<file path="src/rtl/queue_pkg.sv">
// rtl/queue_pkg.sv - shared command encodings for the queue store and its control block
package queue_pkg;

   // Command driven by the control block on the flag input
   typedef enum logic [1:0] {
      FLAG_HOLD = 2'b00,
      FLAG_WR   = 2'b01,
      FLAG_RD   = 2'b10,
      FLAG_RW   = 2'b11
   } flag_e;

endpackage

</file>
<file path="src/rtl/queue_ram.sv">
// rtl/queue_ram.sv - DEPTH x DATA_W storage array, synchronous write, registered read with enable
module queue_ram #(
   parameter int DATA_W = 8,
   parameter int DEPTH  = 8,
   parameter int AW     = $clog2(DEPTH)
) (
   input  logic              clk,
   input  logic              rst,
   input  logic              we,
   input  logic [AW-1:0]     waddr,
   input  logic [DATA_W-1:0] wdata,
   input  logic              re,
   input  logic [AW-1:0]     raddr,
   output logic [DATA_W-1:0] rdata
);

   logic [DATA_W-1:0] mem_q [DEPTH];
   logic [DATA_W-1:0] rdata_d;
   logic [DATA_W-1:0] rdata_q;

   // Array contents are deliberately left out of reset
   always_ff @(posedge clk) begin
      if (we) begin
         mem_q[waddr] <= wdata;
      end
   end

   // Read data holds unless a read is enabled; a same-edge write to raddr returns the old word
   always_comb begin
      rdata_d = rdata_q;
      if (re) begin
         rdata_d = mem_q[raddr];
      end
   end

   // Read data register, cleared by reset so dout starts at zero
   always_ff @(posedge clk or posedge rst) begin
      if (rst) begin
         rdata_q <= '0;
      end else begin
         rdata_q <= rdata_d;
      end
   end

   assign rdata = rdata_q;

endmodule

</file>
<file path="src/rtl/queue_store.sv">
// rtl/queue_store.sv - circular-buffer queue with sticky errors; QUEUE_STORE_ALMOST_EN adds almost_full/almost_empty
module queue_store
   import queue_pkg::*;
#(
   parameter int DATA_W = 8,
   parameter int DEPTH  = 8
) (
   input  logic                       clk,
   input  logic                       rst,
   input  logic [1:0]                 flag,
   input  logic [DATA_W-1:0]          din,
   output logic [DATA_W-1:0]          dout,
   output logic                       full,
   output logic                       empty,
   output logic [$clog2(DEPTH):0]     count,
   output logic                       err_ovf,
   output logic                       err_udf
`ifdef QUEUE_STORE_ALMOST_EN
   ,
   output logic                       almost_full,
   output logic                       almost_empty
`endif
);

   localparam int PTR_W = $clog2(DEPTH);
   localparam int CNT_W = PTR_W + 1;

   logic [PTR_W-1:0] wp_d, wp_q;
   logic [PTR_W-1:0] rp_d, rp_q;
   logic [CNT_W-1:0] count_d, count_q;
   logic             err_ovf_d, err_ovf_q;
   logic             err_udf_d, err_udf_q;
   logic             wr_req, rd_req;
   logic             do_wr, do_rd;

   // Status comes only from registered count so it never depends on flag or din
   assign full  = (count_q == CNT_W'(DEPTH));
   assign empty = (count_q == '0);
   assign count = count_q;
   assign err_ovf = err_ovf_q;
   assign err_udf = err_udf_q;

`ifdef QUEUE_STORE_ALMOST_EN
   assign almost_full  = (count_q >= CNT_W'(DEPTH - 1));
   assign almost_empty = (count_q <= CNT_W'(1));
`endif

   // Decode the command, qualify it against occupancy, and compute next pointer/count/error state
   always_comb begin
      wr_req = 1'b0;
      rd_req = 1'b0;
      case (flag_e'(flag))
         FLAG_WR: wr_req = 1'b1;
         FLAG_RD: rd_req = 1'b1;
         FLAG_RW: begin
            wr_req = 1'b1;
            rd_req = 1'b1;
         end
         default: ;
      endcase

      // A write into a full queue is only legal when a read frees the slot on the same edge
      do_rd = rd_req && !empty;
      do_wr = wr_req && (!full || do_rd);

      wp_d = do_wr ? wp_q + PTR_W'(1) : wp_q;
      rp_d = do_rd ? rp_q + PTR_W'(1) : rp_q;

      count_d = count_q;
      case ({do_wr, do_rd})
         2'b10:   count_d = count_q + CNT_W'(1);
         2'b01:   count_d = count_q - CNT_W'(1);
         default: count_d = count_q;
      endcase

      // Read+write on an empty queue degrades to a plain write and is not an underflow
      err_ovf_d = err_ovf_q | (wr_req && !rd_req && full);
      err_udf_d = err_udf_q | (rd_req && !wr_req && empty);
   end

   // Pointer, count and sticky error registers
   always_ff @(posedge clk or posedge rst) begin
      if (rst) begin
         wp_q      <= '0;
         rp_q      <= '0;
         count_q   <= '0;
         err_ovf_q <= 1'b0;
         err_udf_q <= 1'b0;
      end else begin
         wp_q      <= wp_d;
         rp_q      <= rp_d;
         count_q   <= count_d;
         err_ovf_q <= err_ovf_d;
         err_udf_q <= err_udf_d;
      end
   end

   queue_ram #(
      .DATA_W (DATA_W),
      .DEPTH  (DEPTH)
   ) u_ram (
      .clk   (clk),
      .rst   (rst),
      .we    (do_wr),
      .waddr (wp_q),
      .wdata (din),
      .re    (do_rd),
      .raddr (rp_q),
      .rdata (dout)
   );

endmodule

</file>
<file path="config.mk">
export PLATFORM = asap7
export DESIGN_NAME = queue_store
export DESIGN_NICKNAME = d
export VERILOG_FILES = /design/src/rtl/queue_pkg.sv /design/src/rtl/queue_ram.sv /design/src/rtl/queue_store.sv
export SDC_FILE = /design/constraint.sdc
export NUM_CORES = 1
export LEC_CHECK = 0
export BUFFER_PORTS_ARGS = -buffer_cell BUFx2_ASAP7_75t_R
export CAP_MARGIN = 20
export CORE_MARGIN = 1.2
export CORE_UTILIZATION = 35
export CORNER = WC
export DETAILED_ROUTE_END_ITERATION = 7
export PLACE_DENSITY = 0.51
export SLEW_MARGIN = 10
export SYNTH_ARGS = -nofsm -noshare
export SYNTH_HDL_FRONTEND = slang
export SYNTH_SLANG_ARGS = --single-unit
</file>
<file path="constraint.sdc">
# times in ps, capacitances in fF
create_clock -name clk -period 555 [get_ports clk]
set_clock_uncertainty 10 [all_clocks]
set_input_delay 83.25 -clock clk [delete_from_list [all_inputs] [get_ports clk]]
set_output_delay 83.25 -clock clk [all_outputs]
set_load 2 [all_outputs]
</file>
<file path="asap7_excerpts/config.mk">
# Excerpt of asap7/config.mk
# A value set with ?= is a default, which the design's own settings replace.
export DONT_USE_CELLS          = *x1p*_ASAP7* *xp*_ASAP7*
export DONT_USE_CELLS          += SDF* ICG*
export IO_PLACER_H             ?= M4
export IO_PLACER_V             ?= M5
export PLACE_DENSITY ?= 0.60
export MIN_ROUTING_LAYER       ?= M2
export MIN_CLK_ROUTING_LAYER   ?= M4
export MAX_ROUTING_LAYER       ?= M7
</file>
<file path="asap7_excerpts/tech.lef">
# Excerpt of asap7/lef/asap7_tech_1x_201209.lef
LAYER M2
  TYPE ROUTING ;
  DIRECTION HORIZONTAL ;
  WIDTH 0.018 ;
  PITCH 0.045 0.036 ;
END M2
LAYER M3
  TYPE ROUTING ;
  DIRECTION VERTICAL ;
  PITCH 0.036 ;
  WIDTH 0.018 ;
END M3
LAYER M4
  TYPE ROUTING ;
  DIRECTION HORIZONTAL ;
  PITCH 0.048 ;
  WIDTH 0.024 ;
END M4
LAYER M5
  TYPE ROUTING ;
  DIRECTION VERTICAL ;
  PITCH 0.048 ;
  WIDTH 0.024 ;
END M5
LAYER M6
  TYPE ROUTING ;
  DIRECTION HORIZONTAL ;
  PITCH 0.064 ;
  WIDTH 0.032 ;
END M6
LAYER M7
  TYPE ROUTING ;
  DIRECTION VERTICAL ;
  PITCH 0.064 ;
  WIDTH 0.032 ;
  TYPE ROUTING ;
  DIRECTION VERTICAL ;
END M7
# Excerpt of asap7/lef/asap7sc7p5t_28_R_1x_220121a.lef
SITE asap7sc7p5t
  CLASS CORE ;
  SIZE 0.054 BY 0.270 ;
END asap7sc7p5t
</file>
<file path="asap7_excerpts/setRC.tcl">
# Excerpt of asap7/setRC.tcl
# Resistance in kohm and capacitance in fF, per um of wire. Final timing uses extracted values instead.
set_layer_rc -layer M2 -resistance 4.62311E-02 -capacitance 1.84542E-01
set_layer_rc -layer M3 -resistance 3.63251E-02 -capacitance 1.53955E-01
set_layer_rc -layer M4 -resistance 2.03083E-02 -capacitance 1.89434E-01
set_layer_rc -layer M5 -resistance 1.93005E-02 -capacitance 1.71593E-01
set_layer_rc -layer M6 -resistance 1.18619E-02 -capacitance 1.76146E-01
set_layer_rc -layer M7 -resistance 1.25311E-02 -capacitance 1.47030E-01
set_wire_rc -signal -resistance 3.23151E-02 -capacitance 1.73323E-01
set_wire_rc -clock -resistance 5.13971E-02 -capacitance 1.44549E-01
</file>
<file path="asap7_excerpts/cells.lib">
/* Excerpt of the cell library that the flow read, with its values unchanged. It holds, for a
   selection of cell families, the type with the most instances after synthesis of run 1. Some cells
   of the worst setup path after synthesis of run 1 are included. Some of that path's arcs have
   their delay table, with only the index points near the path's slews and loads. Of an arc's
   conditions, only those that set its delay on the path are kept. All files have the units and
   conditions of the first. Other cells, attributes and tables are omitted. */
/* asap7/lib/NLDM/asap7sc7p5t_AO_RVT_SS_nldm_211120.lib.gz */
library (asap7sc7p5t_AO_RVT_SS_nldm_211120) {
  delay_model : table_lookup;
  capacitive_load_unit (1,ff);
  leakage_power_unit : "1pW";
  time_unit : "1ps";
  voltage_unit : "1V";
  nom_temperature : 100;
  nom_voltage : 0.63;
  operating_conditions (PVT_0P63V_100C) {
    process : 1;
    temperature : 100;
    voltage : 0.63;
  }
  cell (AO21x1_ASAP7_75t_R) {
    area : 0.08748;
    leakage_power () {
      value : 1595.57;
    }
    pin (Y) {
      direction : output;
      function : "(A1 * A2) + (B)";
    }
    pin (A1) {
      direction : input;
      capacitance : 0.514506;
    }
    pin (A2) {
      direction : input;
      capacitance : 0.528252;
    }
    pin (B) {
      direction : input;
      capacitance : 0.529141;
    }
  }
}
/* asap7/lib/NLDM/asap7sc7p5t_INVBUF_RVT_SS_nldm_220122.lib.gz */
library (asap7sc7p5t_INVBUF_RVT_SS_nldm_211120) {
  lu_table_template (delay_template_7x7_x1) {
    variable_1 : input_net_transition;
    variable_2 : total_output_net_capacitance;
  }
  cell (BUFx3_ASAP7_75t_R) {
    area : 0.08748;
    pin (Y) {
      direction : output;
      function : "A";
      timing () {
        related_pin : "A";
        timing_sense : positive_unate;
        timing_type : combinational;
        cell_fall (delay_template_7x7_x1) {
          index_1 ("10, 20");
          index_2 ("1.44, 2.88, 5.76, 11.52");
          values ( \
            "26.432, 29.8185, 35.4588, 45.4512", \
            "30.0864, 33.4763, 39.1304, 49.1311" \
          );
        }
      }
    }
    pin (A) {
      direction : input;
      capacitance : 0.587707;
    }
  }
  cell (BUFx6f_ASAP7_75t_R) {
    area : 0.1458;
    pin (Y) {
      direction : output;
      function : "A";
      timing () {
        related_pin : "A";
        timing_sense : positive_unate;
        timing_type : combinational;
        cell_fall (delay_template_7x7_x1) {
          index_1 ("10, 20, 40, 80");
          index_2 ("5.76, 11.52");
          values ( \
            "28.6431, 34.2268", \
            "32.1925, 37.8381", \
            "39.0962, 44.7122", \
            "49.4843, 55.4354" \
          );
        }
      }
    }
    pin (A) {
      direction : input;
      capacitance : 1.11924;
    }
  }
  cell (INVx1_ASAP7_75t_R) {
    area : 0.04374;
    leakage_power () {
      value : 707.158;
    }
    pin (Y) {
      direction : output;
      function : "!A";
    }
    pin (A) {
      direction : input;
      capacitance : 0.578766;
    }
  }
}
/* asap7/lib/NLDM/asap7sc7p5t_SEQ_RVT_SS_nldm_220123.lib */
library (asap7sc7p5t_SEQ_RVT_SS_nldm_220123) {
  lu_table_template (delay_template_7x7) {
    variable_1 : input_net_transition;
    variable_2 : total_output_net_capacitance;
  }
  cell (DFFASRHQNx1_ASAP7_75t_R) {
    area : 0.37908;
    pin (QN) {
      direction : output;
      function : "IQN";
      timing () {
        related_pin : "CLK";
        timing_sense : non_unate;
        timing_type : rising_edge;
        cell_fall (delay_template_7x7) {
          index_1 ("5, 10");
          index_2 ("0.72, 1.44");
          values ( \
            "80.3453, 89.6984", \
            "82.1774, 91.5516" \
          );
        }
      }
    }
    pin (CLK) {
      direction : input;
      capacitance : 0.433982;
    }
    pin (D) {
      direction : input;
      capacitance : 0.527811;
    }
    pin (RESETN) {
      direction : input;
      capacitance : 0.704025;
    }
    pin (SETN) {
      direction : input;
      capacitance : 1.02641;
    }
    ff (IQN,IQNN) {
      clear : "!SETN";
      clocked_on : "CLK";
      next_state : "!D";
      preset : "!RESETN";
    }
  }
  cell (DFFHQNx1_ASAP7_75t_R) {
    area : 0.2916;
    leakage_power () {
      value : 3148.24;
    }
    pin (QN) {
      direction : output;
      function : "IQN";
    }
    pin (CLK) {
      direction : input;
      capacitance : 0.446638;
    }
    pin (D) {
      direction : input;
      capacitance : 0.524726;
    }
    ff (IQN,IQNN) {
      clocked_on : "CLK";
      next_state : "!D";
    }
  }
}
/* asap7/lib/NLDM/asap7sc7p5t_SIMPLE_RVT_SS_nldm_211120.lib.gz */
library (asap7sc7p5t_SIMPLE_RVT_SS_nldm_211120) {
  lu_table_template (delay_template_7x7_x1) {
    variable_1 : input_net_transition;
    variable_2 : total_output_net_capacitance;
  }
  cell (AND4x1_ASAP7_75t_R) {
    area : 0.10206;
    leakage_power () {
      value : 1383.4;
    }
    pin (Y) {
      direction : output;
      function : "(A * B * C * D)";
      timing () {
        related_pin : "D";
        timing_sense : positive_unate;
        timing_type : combinational;
        cell_fall (delay_template_7x7_x1) {
          index_1 ("10, 20, 40");
          index_2 ("0.72, 1.44");
          values ( \
            "25.2459, 29.3739", \
            "28.7944, 32.9311", \
            "35.5116, 39.6802" \
          );
        }
      }
    }
    pin (A) {
      direction : input;
      capacitance : 0.553061;
    }
    pin (B) {
      direction : input;
      capacitance : 0.510941;
    }
    pin (C) {
      direction : input;
      capacitance : 0.507309;
    }
    pin (D) {
      direction : input;
      capacitance : 0.526481;
    }
  }
  cell (NAND2x1_ASAP7_75t_R) {
    area : 0.08748;
    leakage_power () {
      value : 1019.9;
    }
    pin (Y) {
      direction : output;
      function : "(!A) + (!B)";
    }
    pin (A) {
      direction : input;
      capacitance : 0.924899;
    }
    pin (B) {
      direction : input;
      capacitance : 0.924444;
    }
  }
  cell (OR2x2_ASAP7_75t_R) {
    area : 0.08748;
    pin (Y) {
      direction : output;
      function : "(A) + (B)";
      timing () {
        related_pin : "B";
        timing_sense : positive_unate;
        timing_type : combinational;
        cell_fall (delay_template_7x7_x1) {
          index_1 ("5, 10, 20, 40");
          index_2 ("1.44, 2.88");
          values ( \
            "34.7275, 39.9326", \
            "35.9717, 41.1937", \
            "38.7949, 44.0292", \
            "45.0362, 50.2291" \
          );
        }
      }
    }
    pin (A) {
      direction : input;
      capacitance : 0.473034;
    }
    pin (B) {
      direction : input;
      capacitance : 0.486821;
    }
  }
  cell (OR3x1_ASAP7_75t_R) {
    area : 0.08748;
    pin (Y) {
      direction : output;
      function : "(A) + (B) + (C)";
      timing () {
        related_pin : "C";
        timing_sense : positive_unate;
        timing_type : combinational;
        cell_fall (delay_template_7x7_x1) {
          index_1 ("20, 40");
          index_2 ("0.72, 1.44");
          values ( \
            "46.2898, 51.8108", \
            "49.9615, 55.4759" \
          );
        }
      }
    }
    pin (A) {
      direction : input;
      capacitance : 0.549179;
    }
    pin (B) {
      direction : input;
      capacitance : 0.510903;
    }
    pin (C) {
      direction : input;
      capacitance : 0.511424;
    }
  }
  cell (XOR2x2_ASAP7_75t_R) {
    area : 0.16038;
    pin (Y) {
      direction : output;
      function : "(A * !B) + (!A * B)";
      timing () {
        related_pin : "B";
        timing_sense : negative_unate;
        timing_type : combinational;
        when : "A";
        cell_rise (delay_template_7x7_x1) {
          index_1 ("20, 40");
          index_2 ("1.44, 2.88, 5.76");
          values ( \
            "53.2917, 59.2748, 69.5745", \
            "59.9333, 65.8999, 76.2168" \
          );
        }
      }
    }
    pin (A) {
      direction : input;
      capacitance : 0.847255;
    }
    pin (B) {
      direction : input;
      capacitance : 0.901156;
    }
  }
}
</file>
======== Use of the excerpt's cells after synthesis of run 1 ========
cells by type
  cell type         count  total area (um2)
  AO21x1            96     8.398
  INVx1             81     3.543
  AND4x1            68     6.940
  DFFHQNx1          64     18.662
  NAND2x1           25     2.187
  DFFASRHQNx1       20     7.582
  BUFx6f            5      0.729
  BUFx3             4      0.350
  XOR2x2            2      0.321
  OR2x2             2      0.175
  OR3x1             1      0.087
  other types (21)  125    15.659
  all cells         493    64.633

======== Cell delays on the worst setup path before layout of run 1 ========
Ideal clock, no wire load.
start of the path
  path type ............................... reg-to-reg
  clock arrival at the launching flip-flop .. 0.0 ps
arcs
  cell type    pins       edges         input transition (ps)  fanout  load capacitance (fF)  arc delay (ps)
  DFFASRHQNx1  CLK to QN  rise to fall  0.0                    1       1.12                   83.7
  BUFx6f       A to Y     fall to fall  40.5                   9       6.72                   40.2
  AND4x1       D to Y     fall to fall  19.2                   1       0.59                   27.7
  BUFx3        A to Y     fall to fall  11.8                   3       3.01                   30.7
  OR2x2        B to Y     fall to fall  17.7                   1       1.12                   37.0
  BUFx6f       A to Y     fall to fall  16.1                   10      9.02                   34.0
  OR3x1        C to Y     fall to fall  22.4                   2       1.33                   51.4
  XOR2x2       B to Y     fall to rise  26.1                   1       0.53                   51.5
at the end point
  data arrival time ....................... 356.2 ps
  required time ........................... 510.5 ps
  slack ................................... 154.3 ps

==> metrics.txt, run 1 <==
leak pwr=between 600 and 700 nW; max frequency=approximately 2 GHz; clock latency on the worst-skew pair=about 95 ps; simple-gate share of the synthesized area=between 20% and 30%; dominant cell type by area after synthesis=DFFHQNx1; row count=just under 50; CTS resizes=0; Slew HR=31.3%; worst reg2reg path depth=5; grt ovf=0; M4 wire len=77 um; die extent in x=16.0 um; M4 Track Usage GR=1.27%; detailed-routing wirelength on M2=roughly 570 um; via count=4254; post-layout util=38.3%; Max FO, Critical Path=a little under 50; compound-gate portion of the synthesized area=21.2%; synth top area cells=DFFHQNx1 29%, AO21x1 13%, DFFASRHQNx1 12%, AND4x1 11%, INVx1 5.5%; Vias/cell=6.85; setup TNS=0 ps; CP Capture Type=flop; busiest grt layer=M2; RSZ-0062 raised after global routing=false; WS Path Type=flop to flop; Final setup viols=0; number of global-route vias before repair=roughly 4000; WL/cell=2.07 um; Cell Pwr Density=10300 nW/um2; port bufs=27; hold_ws=32.1 ps; M3 Track Usage GR=11.5%; top-count cell post-synth=AO21x1; worst slack at placement=83.0 ps; DRT Pass-1 Iters=3; Initial Util=36.2%; Synth-to-Final Area Change=5.96%; # diodes=0; largest family of logic cells by synthesized area=simple AND/OR/NAND/NOR gates; WL final=1290 um; Final period util=88.5%; Clock transition at path regs=41 ps; post-CTS setup buffers=0; MaxCap Viol Count=0; Routed Antenna Nets=0; Post-Synthesis Cells=around 490; GRT Overall Usage=between 6 and 7%; HP Class=primary input to async pin; layout cell share with drive strength beyond 1=18.9%; Yosys cell types=32; sequential fraction of the synthesis area=40.6%; largest net degree at the start of global routing=68; post-synthesis xor/xnor area fraction=1.26%; DP HPWL=892 um; Avg Cell Area, Syn=approximately 0.13 um2; Layout fillers=around 880; status=complete, no violations; CP Data Arrival Time=roughly 550 ps; Initial DRC Count=72; num ports=28; Vert. Die Dim=16.0 um; Global Route M2 Usage=about 15%; maximum vdd drop=3.05 mV; synthesized flop and latch total=84; ys async rst share=between 20% and 30%; M3 WL=603 um; Setup crit start kind=flop; final worst slack=64.1 ps; Synth top cells by count=96 x AO21x1, 81 x INVx1, 68 x AND4x1; Synth top area share=28.9%; Adder-Cell Fraction of Synth Area=0%; Sink Count=84; root buffer cell=BUFx4; Die ar.=~260 um2; CTS tree=built; TritonCTS Buffers=9; cts hold-fix bufs=0; first-pass GRT wire length=2020 um; Final Hold Vio Count=0; Final Max Tran Viols=0; Nets=530; warning count from the yosys run=1; CTS H-tree lvls=3; Most used DFF post-synth=DFFHQNx1; residual DRC count=0; Worst-Margin Slew=220 ps; fin crit period=491 ps; Post-Syn Area=64.6 um2; Tot Pwr=roughly 700 uW; placeable core area=179 um2; WP data required=618 ps; clk buf depth=2; gp weighted congestion=0.548
worst max-delay path: stages (launching register included):
cell	delay, ps
DFFASRHQNx1	146
NAND2x2	31
OR4x1	90
BUFx6f	67
NAND3x2	65
AO21x1	41
registers in the layout, indices dropped and copies added, names as in the netlist:
name,cells
rp_q,3
err_udf,1
err_ovf,1
wp_q,3
u_ram.rdata,8
count,4
u_ram.mem_q,64
layer usage:
layer / up-vias / part of all wire, %
M1: 1708 / -
M2: 2326 / 44
M3: 191 / 47
M4: 29 / 6.0
M5: 0 / 2.8
M6: 0 / 0
M7: - / 0
cells by family after synthesis:
logic type | Yosys count
AO/OA/AOI/OAI | 133
XOR/XNOR | 5
buffers and inverters | 120
flip-flops | 84
other | 1
AND/OR/NAND/NOR | 150
cell usage in the layout, fill, tap and decap left out, types with 2 or more instances in the layout:
cell,netlist,layout
AO21x1,96,96
INVx1,81,81
AND4x1,68,68
DFFHQNx1,64,64
BUFx2,22,29
NAND2x1,25,25
NOR2x1,22,22
DFFASRHQNx1,20,20
TIEHIx1,1,20
OA211x2,16,16
AND3x1,11,11
BUFx4,0,10
AND2x2,8,8
OA31x2,8,8
NAND3x2,8,8
AOI21x1,6,6
OR4x1,4,4
INVx3,1,3
BUFx10,0,3
OA21x2,2,2
OR2x2,2,2
XOR2x2,2,2
XNOR2x2,2,2
OAI21x1,2,2
BUFx5,0,2
stage by stage:
step | instance area (um2) | cells
3_3_place_gp | 66.6 | 605
2_1_floorplan | 65.5 | 512
4_1_cts | 68.5 | 621
5_1_grt | 68.5 | 621
6_report | 68.5 | 621
3_5_place_dp | 66.6 | 605
worst paths after layout:
kind | startpoint | end | slack [ps]
max in group asynchronous | rst | wp_q[2] | 460
min in group clk | flag[1] | count[0] | 42
setup / recovery | count[2] | u_ram.mem_q[0][3] | 64
hold reg to reg | u_ram.mem_q[3][5] | u_ram.mem_q[3][5] | 72
setup reg to reg | count[2] | u_ram.mem_q[0][3] | 64
hold / removal | rst | err_ovf | 32
where the power goes:
group	internal, mW	switching [mW]	leakage [nW]
registers	0.260	0.0447	240
clock network	0.0478	0.0473	33.9
logic	0.149	0.154	407
layout make-up:
type / instances / area [um2] / area share (%)
Timing Repair Buffer: 33 / 2.61 / 3.81
Multi-Input combinational cell: 288 / 30.4 / 44.3
Sequential cell: 84 / 26.2 / 38.3
Clock buffer: 14 / 1.78 / 2.60
Inverter: 82 / 3.62 / 5.28
Tie cell: 20 / 0.875 / 1.28
Clock inverter: 2 / 0.146 / 0.213
Tap cell: 98 / 2.86 / 4.17
Power figures use the tool's default switching activity.
==> inputs of run 2 (changes only) <==
==> constraint.sdc (replaced) <==
# times in ps, capacitances in fF
create_clock -name clk -period 580 [get_ports clk]
set_clock_uncertainty 10 [all_clocks]
set_input_delay 87 -clock clk [delete_from_list [all_inputs] [get_ports clk]]
set_output_delay 87 -clock clk [all_outputs]
set_load 2 [all_outputs]
==> run 2 against run 1 <==
- sequential share of layout area shrank 0.089 points
- critical endpoint is now full
- first-iteration DRC count shrank 1.4%
- flip-flop and latch count is the same
- global-route usage grew 0.10 points
- critical path depth shrank 2
- largest cell class unchanged
==> metrics.txt, run 2 (synthesized netlist as in run 1, its figures left out) <==
RSZ-0062 raised after global routing=false (unchanged); Slew HR=49.4% (was 31.3%); most frequent cells in the layout=96 x AO21x1, 81 x INVx1, 68 x AND4x1, 64 x DFFHQNx1, 29 x BUFx2 (unchanged); Vert. Die Dim=16.0 um (unchanged); Cell Pwr Density=9840 nW/um2 (was 10300 nW/um2); max FFs per register=64 (unchanged); Die ar.=256 um2 (unchanged); Non-Filler Instances=622 (was 621); Initial Util=36.2% (unchanged); leak pwr=685 nW (was 681 nW); Tot Pwr=675 uW (was 703 uW); DRT Pass-1 Iters=4 (was 3); Worst Setup EP=full (was u_ram.mem_q[0][3]); Worst Setup SP=count[3] (was count[2]); CTS H-tree lvls=3 (unchanged); Final Hold Vio Count=0 (unchanged); WS Path Type=flop to output port (was flop to flop); Sink Count=84 (unchanged); Vias/cell=6.96 (was 6.85); Clock transition at path regs=43 ps (was 41 ps); final instance area=68.6 um2 (was 68.5 um2); Max FO, Critical Path=8 (was 49); MaxCap Viol Count=0 (unchanged); status=complete, no violations (unchanged); setup TNS=0 ps (unchanged); worst slack at placement=131 ps (was 83.0 ps); post-CTS setup buffers=0 (unchanged); CTS resizes=0 (unchanged); reg2reg setup slack=115 ps (was 64 ps); first-pass GRT wire length=2040 um (was 2020 um); clk buf depth=2 (unchanged); layout cell share with drive strength beyond 1=19.1% (was 18.9%); DP HPWL=913 um (was 892 um); Setup crit start kind=flop (unchanged); worst reg2reg path depth=5 (unchanged); Final Max Tran Viols=0 (unchanged); gp weighted congestion=0.562 (was 0.548); HP Class=primary input to async pin (unchanged); maximum vdd drop=2.26 mV (was 3.05 mV); num ports=28 (unchanged); final worst slack=102 ps (was 64.1 ps); Nets=531 (was 530); CP Capture Type=output port (was flop); via count=4329 (was 4254); grt ovf=0 (unchanged); Final period util=82.4%; clock latency on the worst-skew pair=97 ps (was 95 ps); WP data required=483 ps (was 618 ps); WL/cell=2.13 um (was 2.07 um); placeable core area=179 um2 (unchanged); # diodes=0 (unchanged); die extent in x=16.0 um (unchanged); r2r startpoint=count[2] (unchanged); port bufs=27 (unchanged); Synth-to-Final Area Change=6.20% (was 5.96%); cts hold-fix bufs=0 (unchanged); number of global-route vias before repair=3833 (was 3891); Placed Cells=606 (was 605); row count=49 (unchanged); GRT Overall Usage=6.26% (was 6.15%); most common cell after layout, fill and taps aside=AO21x1 (unchanged); max frequency=2.09 GHz; Routed Antenna Nets=0 (unchanged); total placed instance area=66.7 um2 (was 66.6 um2); residual DRC count=0 (unchanged); Final setup viols=0 (unchanged); fin crit period=478 ps; Worst-Margin Slew=162 ps (was 220 ps); largest register by flop count=u_ram.mem_q (unchanged); CTS tree=built (unchanged); root buffer cell=BUFx4 (unchanged); WL final=1320 um (was 1290 um); Initial DRC Count=71 (was 72); TritonCTS Buffers=9 (unchanged); CP Data Arrival Time=381 ps (was 554 ps); largest net degree at the start of global routing=56 (was 68); RR Endpoint=u_ram.mem_q[1][1] (was u_ram.mem_q[0][3])
-- run 2: cell count changes in the layout (fill, tap and decap cells not counted), sizes merged --
cell	previous run	this run
BUF	47	46
INV	84	86
-- run 2: worst min-delay path by stage --
stage,from,end,slack [ps],cells after the start
6_report,rst,u_ram.rdata[0],33,3
5_1_grt,rst,u_ram.rdata[0],32,3
4_1_cts,rst,u_ram.rdata[0],33,3
3_5_place_dp,u_ram.mem_q[0][5],u_ram.mem_q[0][5],72,1
3_3_place_gp,u_ram.mem_q[0][5],u_ram.mem_q[0][5],71,1
2_1_floorplan,u_ram.mem_q[6][5],u_ram.mem_q[6][5],67,1
-- run 2: where the power goes --
part	switching (mW)	internal (mW)
Combinational	0.145	0.143
Clock	0.0481	0.0450
Sequential	0.0456	0.248
Total	0.239	0.436
-- run 2: layout make-up --
class	instances	area, um2
clock buffer	12	1.63
clock inverter	4	0.335
fill	895	110
inverter	82	3.62
multi-input combinational	288	30.4
sequential	84	26.2
tap	98	2.86
tie	20	0.875
timing repair buffer	34	2.73
-- run 2: critical path: stages (launching register included) --
cell,delay (ps)
DFFASRHQNx1,142
INVx1,45
AND4x1,58
BUFx2,37
-- run 2: layer usage --
| metal | wire, um | GRT usage (%) |
|---|---|---|
| M2 | 594 | 15.3 |
| M3 | 631 | 11.9 |
| M4 | 64 | 1.11 |
| M5 | 34 | 2.25 |
| M6 | 0 | 0 |
| M7 | 0 | 0 |
-- run 2: metrics by stage --
stage                     hold slack, ps  util [%]
after floorplan                     67.1         -
after global placement              71.2      37.3
after detailed placement            71.8      37.3
after CTS                           33.1      38.4
after global routing                32.4      38.4
final                               33.3      38.4
==> inputs of run 3 (changes only) <==
==> constraint.sdc (replaced) <==
# times in ps, capacitances in fF
create_clock -name clk -period 440 [get_ports clk]
set_clock_uncertainty 10 [all_clocks]
set_input_delay 66 -clock clk [delete_from_list [all_inputs] [get_ports clk]]
set_output_delay 66 -clock clk [all_outputs]
set_load 2 [all_outputs]
==> run 3 against run 2 <==
- power rose by 32%
- clock-buffer cell count increased by 2
- worst setup slack got worse by 85 ps
- die area did not move
- clock power up 21%
- hold slack got worse by 16 ps
- non-clock buffer count rose by 14
- final cell count up 2.3%
- first-iteration DRC count down 32%
- flip-flop and latch count unchanged
- utilization rose by 0.61 points
- global-route usage about the same
==> metrics.txt, run 3 (synthesized netlist as in run 1, its figures left out) <==
row count=49 (unchanged); total placed instance area=67.4 um2 (was 66.7 um2); Placed Cells=614 (was 606); WL final=1310 um (was 1320 um); HP Class=primary input to async pin (unchanged); number of global-route vias before repair=3897 (was 3833); Synth-to-Final Area Change=7.90% (was 6.20%); setup TNS=0 ps (unchanged); DRT Pass-1 Iters=4 (unchanged); Vias/cell=6.82 (was 6.96); Max FO, Critical Path=5 (was 8); worst-path cell with the longest stage delay=DFFASRHQNx1 (unchanged); port bufs=27 (unchanged); TritonCTS Buffers=9 (unchanged); RSZ-0062 raised after global routing=false (unchanged); leak pwr=704 nW (was 685 nW); most frequent cells in the layout=96 x AO21x1, 80 x INVx1, 68 x AND4x1, 64 x DFFHQNx1, 36 x BUFx2 (was 96 x AO21x1, 81 x INVx1, 68 x AND4x1, 64 x DFFHQNx1, 29 x BUFx2); detailed-routing wirelength on M2=602 um (was 594 um); Worst-Margin Slew=154 ps (was 162 ps); layout cell share with drive strength beyond 1=21.4% (was 19.1%); GRT Overall Usage=6.30% (was 6.26%); Sink Count=84 (unchanged); root buffer cell=BUFx4 (unchanged); Nets=545 (was 531); post-layout util=39.0% (was 38.4%); Slew HR=51.8% (was 49.4%); MaxCap Viol Count=0 (unchanged); Initial Util=36.2% (unchanged); DP HPWL=939 um (was 913 um); M4 wire len=63 um (was 64 um); Final Hold Vio Count=0 (unchanged); residual DRC count=0 (unchanged); max FFs per register=64 (unchanged); via count=4336 (was 4329); CTS tree=built (unchanged); num ports=28 (unchanged); Die ar.=256 um2 (unchanged); die extent in x=16.0 um (unchanged); Final setup viols=0 (unchanged); CP Data Arrival Time=346 ps (was 381 ps); # diodes=0 (unchanged); placeable core area=179 um2 (unchanged); status=complete, no violations (unchanged); most used cell, CP=BUFx2; Routed Antenna Nets=0 (unchanged); CP Capture Type=output port (unchanged); clk buf depth=2 (unchanged); Clock transition at path regs=41 ps (was 43 ps); Initial DRC Count=48 (was 71); Cell Pwr Density=12800 nW/um2 (was 9840 nW/um2); WP data required=364 ps (was 483 ps); CTS H-tree lvls=3 (unchanged); first-pass GRT wire length=2060 um (was 2040 um); gp weighted congestion=0.544 (was 0.562); largest register by flop count=u_ram.mem_q (unchanged); reg2reg setup slack=19 ps (was 115 ps); crit path cell chain=BUFx2 > INVx1 > BUFx2 (was INVx1 > AND4x1 > BUFx2); fin crit period=around 420 ps; Buf+Inv Stages, Crit Path=3 (was 2); Tot Pwr=891 uW (was 675 uW); WL/cell=2.06 um (was 2.13 um); Setup crit start kind=flop (unchanged); Non-Filler Instances=636 (was 622); largest net degree at the start of global routing=44 (was 56); Final period util=96.0%; slowest stage delay, CP=118 ps (was 142 ps); M3 WL=611 um (was 631 um); Vert. Die Dim=16.0 um (unchanged); final instance area=69.7 um2 (was 68.6 um2); max frequency=2.37 GHz; WS Path Type=flop to output port (unchanged); maximum vdd drop=2.11 mV (was 2.26 mV); Final Max Tran Viols=0 (unchanged); most common cell after layout, fill and taps aside=AO21x1 (unchanged); grt ovf=0 (unchanged); clock latency on the worst-skew pair=96 ps (was 97 ps); Top Family by Delay on Critical Path=buffers and inverters (was flip-flops)
run 3: cell types whose count changed in the layout (fill, tap and decap cells not counted), sizes merged:
cell  change
INV       -2
BUF      +16
run 3: per-stage QoR:
stage | setup WS [ps] | hold slack (ps)
CTS | 0.465 | 14.4
detailed placement | 36.7 | 70.5
floorplan | 39.3 | 67.1
global route | 1.95 | 16.2
finish | 17.8 | 17.7
global placement | 40.0 | 70.1
run 3: cell type report:
| cell class | count | area (um2) |
|---|---|---|
| Inverter | 82 | 3.63 |
| Timing Repair Buffer | 48 | 3.99 |
| Multi-Input combinational cell | 288 | 30.4 |
| Tie cell | 20 | 0.875 |
| Fill cell | 903 | 109 |
| Clock buffer | 14 | 1.60 |
| Sequential cell | 84 | 26.2 |
| Tap cell | 98 | 2.86 |
| Clock inverter | 2 | 0.175 |
run 3: worst reg2reg max path, delay by kind of cell (launching register included):
kind            cells  stage delay [ps]
simple gates        3              154
buf+inv             2               98
flops               1               94
compound gates      1               43
run 3: path summary, 6_finish.rpt:
kind                              startpoint           endpoint  cells after the start
hold / removal                           rst     u_ram.rdata[1]                      3
max in group asynchronous                rst            wp_q[2]                      4
hold reg to reg            u_ram.mem_q[6][5]  u_ram.mem_q[6][5]                      1
setup reg to reg                    count[2]  u_ram.mem_q[1][7]                      6
setup / recovery                    count[1]           count[1]                      3
min in group clk                     flag[1]           count[3]                      3
run 3: layer usage:
layer,track usage (%),vias up,part of all wire (%)
M7,0,-,0
M6,0,0,0
M5,2.30,0,2.7
M4,0.994,28,4.8
M3,11.9,169,47
M2,15.5,2402,46
M1,-,1737,-
run 3: timing repair:
action,CTS,global route
hold endpoints to repair,11,0
gates resized for setup,0,4
setup buffers,2,3
hold buffers,1,0
endpoints found under the setup margin,1,1
pin swaps,0,1
run 3: power breakdown:
group / internal (mW) / total, mW / switching (mW) / leakage (nW)
Combinational: 0.197 / 0.399 / 0.201 / 434
Sequential: 0.327 / 0.379 / 0.0512 / 240
Clock: 0.0523 / 0.113 / 0.0609 / 29.9
Total: 0.576 / 0.891 / 0.313 / 704
